[src/rtl/tnoc_input_port_requester.sv]
// tnoc_input_port_requester
// Requester side of the input-port / output-port-controller handshake.
// Each virtual channel runs a small IDLE/HEADER/BODY framing FSM, latches
// the one-hot route of its header flit and drives request, start/end of
// packet and free toward the single output port it is routed to.
// Optional feature: define TNOC_INPUT_REQUESTER_WATCHDOG_EN to build a
// per-VC stall counter that flags a request left ungranted for
// WATCHDOG_CYCLES cycles through o_protocol_error.
module tnoc_input_port_requester #(
    parameter int CHANNELS        = 2,
    parameter int WATCHDOG_CYCLES = 1024
) (
    input  logic                  clk,
    input  logic                  rst_n,
    input  logic [CHANNELS-1:0]   i_valid,
    input  logic [CHANNELS-1:0]   i_head,
    input  logic [CHANNELS-1:0]   i_tail,
    input  logic [5*CHANNELS-1:0] i_route,
    output logic [CHANNELS-1:0]   o_pop,
    output logic [5*CHANNELS-1:0] o_request,
    output logic [5*CHANNELS-1:0] o_start_of_packet,
    output logic [5*CHANNELS-1:0] o_end_of_packet,
    output logic [5*CHANNELS-1:0] o_free,
    input  logic [5*CHANNELS-1:0] i_grant,
    output logic                  o_protocol_error
);

    typedef enum logic [1:0] {
        IDLE   = 2'd0,
        HEADER = 2'd1,
        BODY   = 2'd2
    } state_t;

    logic [CHANNELS-1:0] vc_error;
    logic [CHANNELS-1:0] stray_grant;
    logic                error_event;
    logic                error_reg;

`ifdef TNOC_INPUT_REQUESTER_WATCHDOG_EN
    localparam int STALL_W = $clog2(WATCHDOG_CYCLES + 1);
    localparam logic [STALL_W-1:0] STALL_MAX = STALL_W'(WATCHDOG_CYCLES);
    logic [CHANNELS-1:0] stall_hit;
`endif

    genvar gi;
    generate
        for (gi = 0; gi < CHANNELS; gi++) begin : g_vc
            state_t     state_reg;
            state_t     state_next;
            logic [4:0] route_reg;
            logic [4:0] route_next;
            logic [4:0] in_route;
            logic [4:0] request;
            logic [4:0] eff_grant;
            logic       route_onehot;
            logic       granted;
            logic       framing_error;

            assign in_route     = i_route[5*gi +: 5];
            assign route_onehot = (in_route != 5'd0) &&
                                  ((in_route & (in_route - 5'd1)) == 5'd0);

            // Only the latched port bit is ever driven, and only while a
            // packet is open and its current flit is present.
            assign request   = (state_reg != IDLE && i_valid[gi]) ? route_reg : 5'd0;
            assign eff_grant = i_grant[5*gi +: 5] & request;
            assign granted   = |eff_grant;

            assign o_request[5*gi +: 5]         = request;
            assign o_start_of_packet[5*gi +: 5] = (state_reg == HEADER) ? request : 5'd0;
            assign o_end_of_packet[5*gi +: 5]   = i_tail[gi] ? eff_grant : 5'd0;
            assign o_free[5*gi +: 5]            = i_tail[gi] ? eff_grant : 5'd0;
            assign o_pop[gi]                    = granted;

            assign stray_grant[gi] = |(i_grant[5*gi +: 5] & ~request);
            assign vc_error[gi]    = framing_error;

            // Framing FSM: next state, route capture and framing errors
            always_comb begin
                state_next    = state_reg;
                route_next    = route_reg;
                framing_error = 1'b0;
                case (state_reg)
                    IDLE: begin
                        if (i_valid[gi]) begin
                            if (i_head[gi] && route_onehot) begin
                                state_next = HEADER;
                                route_next = in_route;
                            end else begin
                                framing_error = 1'b1;
                            end
                        end
                    end
                    HEADER: begin
                        if (granted) begin
                            state_next = i_tail[gi] ? IDLE : BODY;
                        end
                    end
                    BODY: begin
                        // A stray header flag mid-packet is carried as body data.
                        if (i_valid[gi] && i_head[gi]) begin
                            framing_error = 1'b1;
                        end
                        if (granted && i_tail[gi]) begin
                            state_next = IDLE;
                        end
                    end
                    default: begin
                        state_next = IDLE;
                    end
                endcase
            end

            // FSM state and latched route registers
            always_ff @(posedge clk or negedge rst_n) begin
                if (!rst_n) begin
                    state_reg <= IDLE;
                    route_reg <= 5'd0;
                end else begin
                    state_reg <= state_next;
                    route_reg <= route_next;
                end
            end

`ifdef TNOC_INPUT_REQUESTER_WATCHDOG_EN
            logic [STALL_W-1:0] stall_reg;

            // Stall counter: counts ungranted request cycles, saturating
            always_ff @(posedge clk or negedge rst_n) begin
                if (!rst_n) begin
                    stall_reg <= '0;
                end else if (state_reg == IDLE || granted) begin
                    stall_reg <= '0;
                end else if (request != 5'd0 && stall_reg != STALL_MAX) begin
                    stall_reg <= stall_reg + 1'b1;
                end
            end

            assign stall_hit[gi] = (stall_reg == STALL_MAX);
`endif
        end
    endgenerate

`ifdef TNOC_INPUT_REQUESTER_WATCHDOG_EN
    assign error_event = (|vc_error) | (|stray_grant) | (|stall_hit);
`else
    assign error_event = (|vc_error) | (|stray_grant);
`endif

    // Sticky protocol error flag, cleared only by reset
    always_ff @(posedge clk or negedge rst_n) begin
        if (!rst_n) begin
            error_reg <= 1'b0;
        end else if (error_event) begin
            error_reg <= 1'b1;
        end
    end

    assign o_protocol_error = error_reg;

endmodule

[config.mk]
export PLATFORM = ihp-sg13g2
export DESIGN_NAME = tnoc_input_port_requester
export DESIGN_NICKNAME = d
export VERILOG_FILES = /design/src/rtl/tnoc_input_port_requester.sv
export SDC_FILE = /design/constraint.sdc
export NUM_CORES = 1
export LEC_CHECK = 0
export ABC_AREA = 0
export CAP_MARGIN = 10
export CORE_MARGIN = 22
export CORE_UTILIZATION = 45
export CTS_CLUSTER_SIZE = 7
export DETAILED_ROUTE_END_ITERATION = 12
export DONT_BUFFER_PORTS = 1
export PLACE_DENSITY_LB_ADDON = 0.2
export SLEW_MARGIN = 5
export SYNTH_ARGS = -nofsm -noshare
export SYNTH_HDL_FRONTEND = slang
export SYNTH_SLANG_ARGS = --single-unit
[constraint.sdc]
create_clock -name clk -period 2.7 [get_ports clk]
set_input_delay 0.405 -clock clk [delete_from_list [all_inputs] [get_ports clk]]
set_output_delay 0.405 -clock clk [all_outputs]
set_load 0.02 [all_outputs]
After elaboration in Yosys (flattened, before gate mapping) --
Cells that the tools add are included.
Word-level totals: flip-flop bits (word level) 15, latch bits 0, RAM bits 0, memory bits (read-only) 0, output and inout port bits 43, word-level logic and storage cells 80, memories kept 0
Operators by class: $add $sub $neg 2, $mul 0, divide/modulo/power cells 0, magnitude comparators 0, equality and inequality tests 12, shifts and indexed selects 0, multiplexer cells 26, bitwise logic cells 9, reduce and logical (&&, ||, !) cells 26
Operators with widths (count):
- 5-bit bitwise AND | 6
- 5-bit 2-to-1 mux | 6
- 2-bit 2-to-1 mux | 10
- 2-bit != test (second input constant) | 8
- 2-bit one-hot mux with 3 select lines | 2
- 1-bit logical AND | 10
- 5-bit logical NOT | 2
- 5-bit NOT | 2
- 5-bit nonzero test | 2
- 10-bit OR reduction | 1
- 5-bit OR reduction | 2
- 5-bit by 1-bit subtractor with 5-bit output (second input constant) | 2
- 4-bit AND reduction | 2
- 1-bit 2-to-1 mux | 6
- 3-bit AND reduction | 2
- 2-bit by 1-bit == test with 1-bit output (second input constant) | 2
- 2-bit == test (second input constant) | 2
- 2-bit logical NOT | 2
- 1-bit one-hot mux with 2 select lines | 2
- 2-bit nonzero test | 2
- 2-bit OR reduction | 1
- 1-bit bitwise OR | 1

Longest topological paths before layout --
Gate-level depths: netlist of the first run.
depth after elaboration 10, depth in mapped cells 6

Worst setup path after synthesis of the first run --
OpenSTA, ideal clock, no wires.
path type input port to output port, start point input i_valid[1], end point output o_free[5], data arrival time 1264 ps, required time 2295 ps, setup slack 1031 ps, stages 6, path buffers 3, cells stage by stage o21ai_1 > buf_1 > buf_1 > nor2_1 > and3_1 > buf_1
Between the ends: word-level cells in the longest chain between the ends 4
RTL lines:
- start, declared | RTL line 15 | input logic [CHANNELS-1:0] i_valid,
- 1-bit logical AND | RTL line 65 | assign request = (state_reg != IDLE && i_valid[gi]) ? route_reg : 5'd0;
- 5-bit 2-to-1 mux | RTL line 65
- via o_request[5] | RTL line 20 | output logic [5*CHANNELS-1:0] o_request,
- 5-bit bitwise AND | RTL line 66 | assign eff_grant = i_grant[5*gi +: 5] & request;
- 5-bit 2-to-1 mux
- end, declared | RTL line 23 | output logic [5*CHANNELS-1:0] o_free,
The timed path passes the listed nets, and every way through them passes these cells.

Worst setup path in the final report of the first run --
start point register g_vc[0].state_reg[1], end point output o_end_of_packet[0]
Between the ends: word-level cells in the longest chain between the ends 5
RTL lines:
- start, declared | RTL line 48 | state_t state_reg;
- start signal, assigned | RTL line 120 | state_reg <= state_next;
- 2-bit nonzero test | RTL line 65
- 1-bit logical AND | RTL line 65
- 5-bit 2-to-1 mux | RTL line 65
- via o_request[0] | RTL line 20
- 5-bit bitwise AND | RTL line 66
- 5-bit 2-to-1 mux | RTL line 71 | assign o_end_of_packet[5*gi +: 5] = i_tail[gi] ? eff_grant : 5'd0;
- end, declared | RTL line 22 | output logic [5*CHANNELS-1:0] o_end_of_packet,
The timed path passes the listed nets, and every way through them passes these cells.

==> impl_metrics.tcl, run 1 <==
set metrics [dict create \
    crit_path_start "g_vc[0].state_reg[1]" \
    timing.rr.start "g_vc[1].state_reg[1]" \
    via_per_inst 6.78 \
    ios 71 \
    n_fill_cell 299 \
    r2r-end "g_vc[1].state_reg[1]" \
    internal_power_uw 565 \
    maxCapViolCount 0 \
    antenna_found_initial 0 \
    drv_fanout 0 \
    setup_violations 0 \
    hold_path_startpoint "i_tail[1]" \
    dr_wl_metal4_um 49 \
    ant_nets 0 \
    netlist_instances 161 \
    crit_fanout 8 \
    hold_violations 0 \
    drive_gt1_share_pct 3.90 \
    reg2regPathDepth 6 \
    period_minus_slack_ns 1.70 \
    dr.pass1.iters 4 \
    hold_class "in2reg" \
    die_x_um 113 \
    largest_reg_flops 10 \
    combPwrFrac_pct 32.0 \
    core_area_um2 4700 \
    synth_top_area_share_pct 33.9 \
    min_path_cells 1 \
    r2r_slack_ns 1.44 \
    max-vdd-ir-drop_mv 1.65 \
    holdPathEnd "g_vc[1].state_reg[1]" \
    grt_usage_pct 5.22 \
    syn-cell-area_um2 2160 \
    antennaDiodeCount 0 \
    multi_input_area_um2 1230 \
    clk-insertion-delay-late_ns 0.18 \
    final_max_slew_viol_count 0 \
    start_util_pct 46.0 \
    crit_path_end_kind "output pin" \
    wl_mm 4.90 \
    cp-start-kind "register" \
    die_y_um 113 \
    wl_metal3_mm 2.44 \
    hold_buffers 0 \
    place.gp.congestion 0.584 \
    p_sw_share_pct 32.0 \
    worstMarginPinSlew_ns 0.568 \
    wl_per_cell_um 31.8 \
    cts.sinks 15 \
    ys_seq_area_share_pct 33.9 \
    layout.nets 183 \
    cts_tree "built" \
    utilization_pct 44.9 \
    grt_pass1_vias 1066 \
    grt_max_degree 16 \
    cts_buffer_depth 2 \
    tns_ns 0 \
    powerDensity_nw_per_um2 394 \
    clock.fmax_mhz 588 \
    synth_common_cells "20 x o21ai_1, 15 x dfrbpq_1, 15 x nor3_1, 14 x buf_1" \
    detail_route.iter0.violations 24 \
    synth_top_area_cell "dfrbpq_1" \
    clk_transition_reported_paths_ns 0.05 \
    rsz0062_at_grt "no" \
    syn-mean-instance-area_um2 13.4 \
    synth_most_common_cell "o21ai_1" \
    p_leak_uw 0.167 \
    ys_seq_elements 15 \
    switchingPower_uw 266 \
    numCtsBuffers 5 \
    cts_setup_buffers 0 \
    root_buffer "buf_2" \
    clkPwrFrac_pct 10.6 \
    yosysWarnings 1 \
    cp.arrival_ns 1.30 \
    cts_max_level 2 \
    synth_area_leaders "dfrbpq_1 34%, mux2_1 10%, o21ai_1 8.4%, nor3_1 6.3%, buf_1 4.7%" \
    area.growth.synth_to_final_pct -2.43 \
    route.detailed.drc 0 \
    relSlewSlack_pct 77.4 \
    io_buffers 0 \
    hpwl_mm 4.23 \
    syn_nets 189 \
    critPathKind "reg2out" \
    ys.flop_type "dfrbpq_1" \
    post_cts_resized 0 \
    n_tap_cell 0 \
    worst_clock_skew_ns 0.00399 \
    overflow 0 \
    grt_pass1_wl_mm 7.18 \
    num_vias 1044 \
    dieArea_um2 12800 \
    seqPwrFrac_pct 57.4 \
    ys_types 27 \
    cp.required_ns 2.30 \
    placementRows 18 \
    status "complete, no violations" \
    seqCellArea_um2 735 \
    fin_crit_sh_pct 63.0 \
    wl_metal2_mm 2.41 \
]
## worst max-delay path: stages, from the launching register on
cell      delay (ns)
dfrbpq_1        0.24
o21ai_1         0.17
buf_1           0.17
nor2_1          0.23
and3_1          0.30
## through the flow
| step | setup WS (ns) | area, um^2 | hold WS (ns) | power, uW | cells |
|---|---|---|---|---|---|
| 3_5_place_dp | 1.06 | 2060 | 0.327 | 751 | 148 |
| 3_3_place_gp | 1.09 | 2060 | 0.330 | 741 | 148 |
| 5_1_grt | 0.868 | 2110 | 0.303 | 884 | 154 |
| 2_1_floorplan | 1.03 | 2160 | 0.308 | 695 | 161 |
| 4_1_cts | 0.990 | 2110 | 0.309 | 838 | 154 |
| 6_report | 1.00 | 2110 | 0.310 | 832 | 154 |
## power by group through the flow
stage               clock (uW)  combinational, uW  sequential (uW)
finish                    88.2                266              477
global route               101                294              489
CTS                       90.2                268              480
detailed placement           0                266              484
global placement             0                260              481
floorplan                    0                234              462
## layout by cell type (no fill, tap or decap), drive strengths merged
master  netlist  layout
mux2         12      12
xor2          1       1
a22oi         3       3
and2          2       2
dfrbpq       15      15
nor2b         8       8
and3          7       7
nand3b        1       1
nor2         13      13
a21oi         4       4
or3           1       1
nor3         15      15
a21o          2       2
nand4         4       4
nand3         4       4
inv          13      14
or2           4       4
nand2b        9       9
a221oi        1       1
xnor2         2       2
o21ai        20      20
buf          16       8
nand2         2       2
and4          2       2
## logic make-up (layout without fill, tap and decap cells)
kind of cell,after synthesis,after routing,synth area share [%]
AND/OR/NAND/NOR,72,72,31.3
AO/OA/AOI/OAI,30,30,13.7
buffers and inverters,29,22,9.05
flip-flops,15,15,33.9
multiplexers,12,12,10.1
XOR/XNOR,3,3,2.01
## worst max-delay path by stage
stage	end
final	o_end_of_packet[0]
after global routing	o_end_of_packet[0]
after global placement	o_end_of_packet[1]
after floorplan	o_free[5]
after detailed placement	o_end_of_packet[0]
after CTS	o_end_of_packet[0]
## per-layer routing
layer | track usage (%) | part of all wire, % | vias up
Metal1 | - | - | 544
Metal2 | 12.5 | 49 | 485
Metal3 | 8.79 | 50 | 15
Metal4 | 0 | 1.0 | 0
Metal5 | 0 | 0 | -
## final cells by class
class	count	area share (%)
Clock inverter	1	0.258
Inverter	13	3.35
Sequential cell	15	34.8
Timing Repair Buffer	3	1.03
Clock buffer	5	2.15
Multi-Input combinational cell	117	58.4
Note: power is estimated with default switching activity, not from simulation.
==> inputs of run 2 (changes only) <==
==> constraint.sdc (replaced) <==
create_clock -name clk -period 1.4 [get_ports clk]
set_input_delay 0.21 -clock clk [delete_from_list [all_inputs] [get_ports clk]]
set_output_delay 0.21 -clock clk [all_outputs]
set_load 0.02 [all_outputs]
==> run 2 against run 1 <==
Compared with the run above: flip-flop and latch count unchanged; hold slack got worse by 0.19 ns; largest power group unchanged; combinational power increased by 110%; critical endpoint unchanged; via count increased by 10%.
==> impl_metrics.tcl, run 2 (synthesis gave the netlist of run 1 again) <==
set metrics [dict create \
    status "complete, no violations" \
    grt_usage_pct 5.67 \
    die_y_um 113 \
    final_cell_mix "20 x o21ai_1, 20 x buf_1, 15 x nor3_1, 15 x dfrbpq_1, 14 x inv_1" \
    path_depth 4 \
    hold_violations 0 \
    slowest_stage "and3_1" \
    worst_clock_skew_ns 0.00936 \
    powerDensity_nw_per_um2 715 \
    drive_gt1_share_pct 5.17 \
    reg2regPathDepth 6 \
    rsz0062_at_grt "no" \
    largest_reg_flops 10 \
    crit_path_start "g_vc[0].state_reg[1]" \
    core_area_um2 4700 \
    crit_path_end_kind "output pin" \
    layout.nets 203 \
    route.detailed.drc 0 \
    via_per_inst 6.61 \
    grt_max_degree 16 \
    ios 71 \
    worstMarginPinSlew_ns 0.361 \
    stdcell_count 174 \
    wl_mm 5.07 \
    ant_nets 0 \
    gr-usage-metal3_pct 9.44 \
    dp_cells 164 \
    post_cts_resized 0 \
    numCtsBuffers 5 \
    placementRows 18 \
    cp-start-kind "register" \
    hold_buffers 0 \
    wl_per_cell_um 29.1 \
    root_buffer "buf_2" \
    crit_fanout 6 \
    n_fill_cell 294 \
    cts_buffer_depth 2 \
    final_max_slew_viol_count 0 \
    grt_pass1_vias 1181 \
    setup_violations 0 \
    cts_tree "built" \
    p_leak_uw 0.157 \
    antennaDiodeCount 0 \
    antenna_found_initial 0 \
    max-vdd-ir-drop_mv 2.87 \
    path_cells "o21ai_1, buf_1, nor2_1, and3_1" \
    setup_slack_ns 0.127 \
    busiest_layer "Metal2" \
    area.growth.synth_to_final_pct 6.54 \
    die_x_um 113 \
    metal2_usage_pct 13.8 \
    fin_crit_sh_pct 91.0 \
    dr.pass1.iters 4 \
    timing.rr.start "g_vc[0].state_reg[1]" \
    cp.required_ns 1.19 \
    slowest_delay_ns 0.27 \
    critical_path.top_delay_family "simple AND/OR/NAND/NOR gates" \
    hpwl_mm 4.35 \
    n_tap_cell 0 \
    place.gp.congestion 0.570 \
    grt_pass1_wl_mm 7.83 \
    relSlewSlack_pct 85.6 \
    cts.sinks 15 \
    dpl_worst_slack_ns 0.235 \
    design_area_um2 2310 \
    cp_num_buf_inv 1 \
    clock.fmax_mhz 785 \
    io_buffers 0 \
    drv_fanout 0 \
    dpl_cell_area_um2 2230 \
    cp.arrival_ns 1.06 \
    tns_ns 0 \
    detail_route.iter0.violations 37 \
    cts_max_level 2 \
    clk-insertion-delay-late_ns 0.18 \
    overflow 0 \
    dieArea_um2 12800 \
    clk_transition_reported_paths_ns 0.05 \
    gr-usage-metal4_pct 0 \
    critPathKind "reg2out" \
    hold_class "in2async" \
    total_power_uw 1650 \
    num_vias 1150 \
    start_util_pct 46.0 \
    maxCapViolCount 0 \
    period_minus_slack_ns 1.27 \
]
-- run 2: where the power goes --
group / internal, uW / switching, uW / total [uW]
logic: 235 / 328 / 563
registers: 817 / 99.5 / 916
clock network: 72.6 / 95.6 / 168
total: 1120 / 523 / 1650
-- run 2: metrics by stage --
stage | util [%] | hold WS [ns]
after floorplan | - | 0.291
final | 49.0 | 0.117
after detailed placement | 47.3 | 0.299
after CTS | 48.4 | 0.115
after global placement | 47.3 | 0.305
after global routing | 49.0 | 0.0987
-- run 2: routing by layer --
layer	up-vias	routed length [um]
Metal5	-	0
Metal4	0	88
Metal3	28	2530
Metal2	538	2450
Metal1	584	-
-- run 2: path summary, 6_finish.rpt --
path	endpoint	slack, ns
worst max register to register	o_protocol_error	0.27
worst max-delay path	o_end_of_packet[0]	0.13
worst min register to register	g_vc[0].route_reg[0]	0.33
worst min-delay path	g_vc[1].route_reg[0]	0.12
min in group clk	g_vc[1].state_reg[1]	0.12
max in group asynchronous	g_vc[0].route_reg[4]	1.25
-- run 2: final cells by class --
cell class	instances	area (um^2)	area share, %
Multi-Input combinational cell	117	1230	53.5
Timing Repair Buffer	23	216	9.36
Clock buffer	5	45.4	1.97
Sequential cell	15	735	31.9
Clock inverter	1	5.44	0.236
Inverter	13	70.8	3.07
-- run 2: repair_timing --
action / CTS / global route
setup buffers: 0 / 4
endpoints found under the hold margin: 0 / 0
endpoints found under the setup margin: 0 / 13
==> inputs of run 3 (changes only) <==
==> constraint.sdc (replaced) <==
create_clock -name clk -period 1.3 [get_ports clk]
set_input_delay 0.195 -clock clk [delete_from_list [all_inputs] [get_ports clk]]
set_output_delay 0.195 -clock clk [all_outputs]
set_load 0.02 [all_outputs]
==> run 3 against run 2 <==
Compared with the run above: global-route usage barely moved; power rose by 8.9%; clock skew fell by 0.0012 ns; sequential power rose by 8.3%; non-clock buffer count rose by 3; sequential share of layout area fell by 0.51 points; worst setup slack got worse by 0.056 ns; combinational power rose by 12%; die area did not move; highest routed layer unchanged.
==> impl_metrics.tcl, run 3 (synthesis gave the netlist of run 1 again) <==
set metrics [dict create \
    reg2regPathDepth 7 \
    route.detailed.drc 0 \
    status "complete, no violations" \
    fin_crit_sh_pct 94.6 \
    cp.arrival_ns 1.03 \
    cts_tree "built" \
    wl_mm 5.23 \
    drv_fanout 0 \
    seqCellArea_um2 737 \
    grt_usage_pct 5.62 \
    min_path_cells 1 \
    n_fill_cell 301 \
    max-vdd-ir-drop_mv 7.87 \
    crit_end "o_end_of_packet[5]" \
    hpwl_mm 4.44 \
    path_cells "o21ai_1, buf_1, buf_1, nor2_1, and3_1" \
    powerDensity_nw_per_um2 764 \
    tns_ns 0 \
    crit_path_frequent_cell "buf_1" \
    rsz0062_at_grt "no" \
    n_tap_cell 0 \
    antennaDiodeCount 0 \
    dr.pass1.iters 4 \
    r2r-end "o_protocol_error" \
    utilization_pct 50.0 \
    combPwrFrac_pct 35.1 \
    num_vias 1134 \
    layout.nets 206 \
    clk_transition_reported_paths_ns 0.04 \
    slowest_delay_ns 0.26 \
    largest_reg_flops 10 \
    multi_input_area_um2 1230 \
    dp_cells 166 \
    critPathKind "reg2out" \
    start_util_pct 46.0 \
    cts.sinks 15 \
    area.growth.synth_to_final_pct 8.55 \
    hold_class "in2reg" \
    cts_buffer_depth 2 \
    final_cell_mix "20 x o21ai_1, 20 x buf_1, 15 x nor3_1" \
    p_sw_share_pct 31.6 \
    maxCapViolCount 0 \
    drive_gt1_share_pct 7.34 \
    detail_route.iter0.violations 45 \
    clock.fmax_mhz 813 \
    design_area_um2 2350 \
    antenna_found_initial 0 \
    place.gp.congestion 0.568 \
    final_max_slew_viol_count 0 \
    grt_pass1_vias 1148 \
    overflow 0 \
    stdcell_count 177 \
    r2r_slack_ns 0.16 \
    crit_path_end_kind "output pin" \
    core_area_um2 4700 \
    hold_violations 0 \
    dieArea_um2 12800 \
    io_buffers 0 \
    grt_max_degree 16 \
    internal_power_uw 1230 \
    timing.rr.start "g_vc[0].state_reg[1]" \
    worstMarginPinSlew_ns 0.354 \
    switchingPower_uw 568 \
    ant_nets 0 \
    slowest_stage "and3_1" \
    wl_per_cell_um 29.5 \
    cts_max_level 2 \
    clk-insertion-delay-late_ns 0.17 \
    period_minus_slack_ns 1.23 \
    cp-start-kind "register" \
    via_per_inst 6.41 \
    die_y_um 113 \
    grt_pass1_wl_mm 7.84 \
    p_leak_uw 0.154 \
    clkPwrFrac_pct 9.6 \
    numCtsBuffers 5 \
    root_buffer "buf_2" \
    seqPwrFrac_pct 55.3 \
    cp.required_ns 1.11 \
    die_x_um 113 \
    dpl_cell_area_um2 2260 \
    setup_violations 0 \
    crit_path_start "g_vc[1].state_reg[1]" \
    worst_clock_skew_ns 0.00812 \
    relSlewSlack_pct 85.9 \
    placementRows 18 \
    crit_fanout 6 \
    ios 71 \
]
## run 3: changes by cell type in the layout (fill, tap and decap cells not counted), sizes merged
cell / previous run / this run
buf: 28 / 31
## run 3: worst min path at each step
stage                         start                    to
after floorplan           i_tail[1]  g_vc[1].state_reg[1]
after global placement    i_tail[1]  g_vc[1].state_reg[1]
after detailed placement  i_tail[1]  g_vc[1].state_reg[1]
after CTS                 i_tail[1]  g_vc[1].state_reg[1]
after global routing      i_tail[1]  g_vc[1].state_reg[1]
final                     i_tail[1]  g_vc[1].state_reg[1]
## run 3: worst max-delay path, delay by kind of cell, from the launching register on
family          cells  cell delay (ns)
simple gates        2             0.34
buf+inv             2             0.21
flops               1             0.21
compound gates      1             0.10
## run 3: layout make-up
cell class	instances	area share, %
repair buffers	26	11.0
multi-input cells	117	52.5
clock inverters	1	0.232
clock buffers	5	1.93
inverters	13	3.01
flip-flops and latches	15	31.4
## run 3: power groups by stage
stage	logic, uW	registers (uW)	clock network, uW
finish	630	992	173
global route	699	1020	191
CTS	626	995	177
detailed placement	602	1000	0
global placement	590	994	0
floorplan	486	959	0
## run 3: per-layer routing
metal	track usage, %	wire length, um
Metal3	8.90	2490
Metal2	14.3	2690
Metal5	0	0
Metal4	0	43
## run 3: through the flow
step	hold WS (ns)	total power (uW)	worst slack [ns]
final	0.112	1790	0.0705
after CTS	0.113	1800	0.0232
after detailed placement	0.286	1610	0.133
after floorplan	0.276	1440	0.0185
after global placement	0.291	1580	0.166
after global routing	0.101	1910	0.00178
## run 3: repair_timing
item                       CTS  global route
setup endpoints to repair    6             9
gates cloned                 0             0
setup buffers                4             1
hold buffers                 0             0
pin swaps                    2             0
resized for setup            1             1
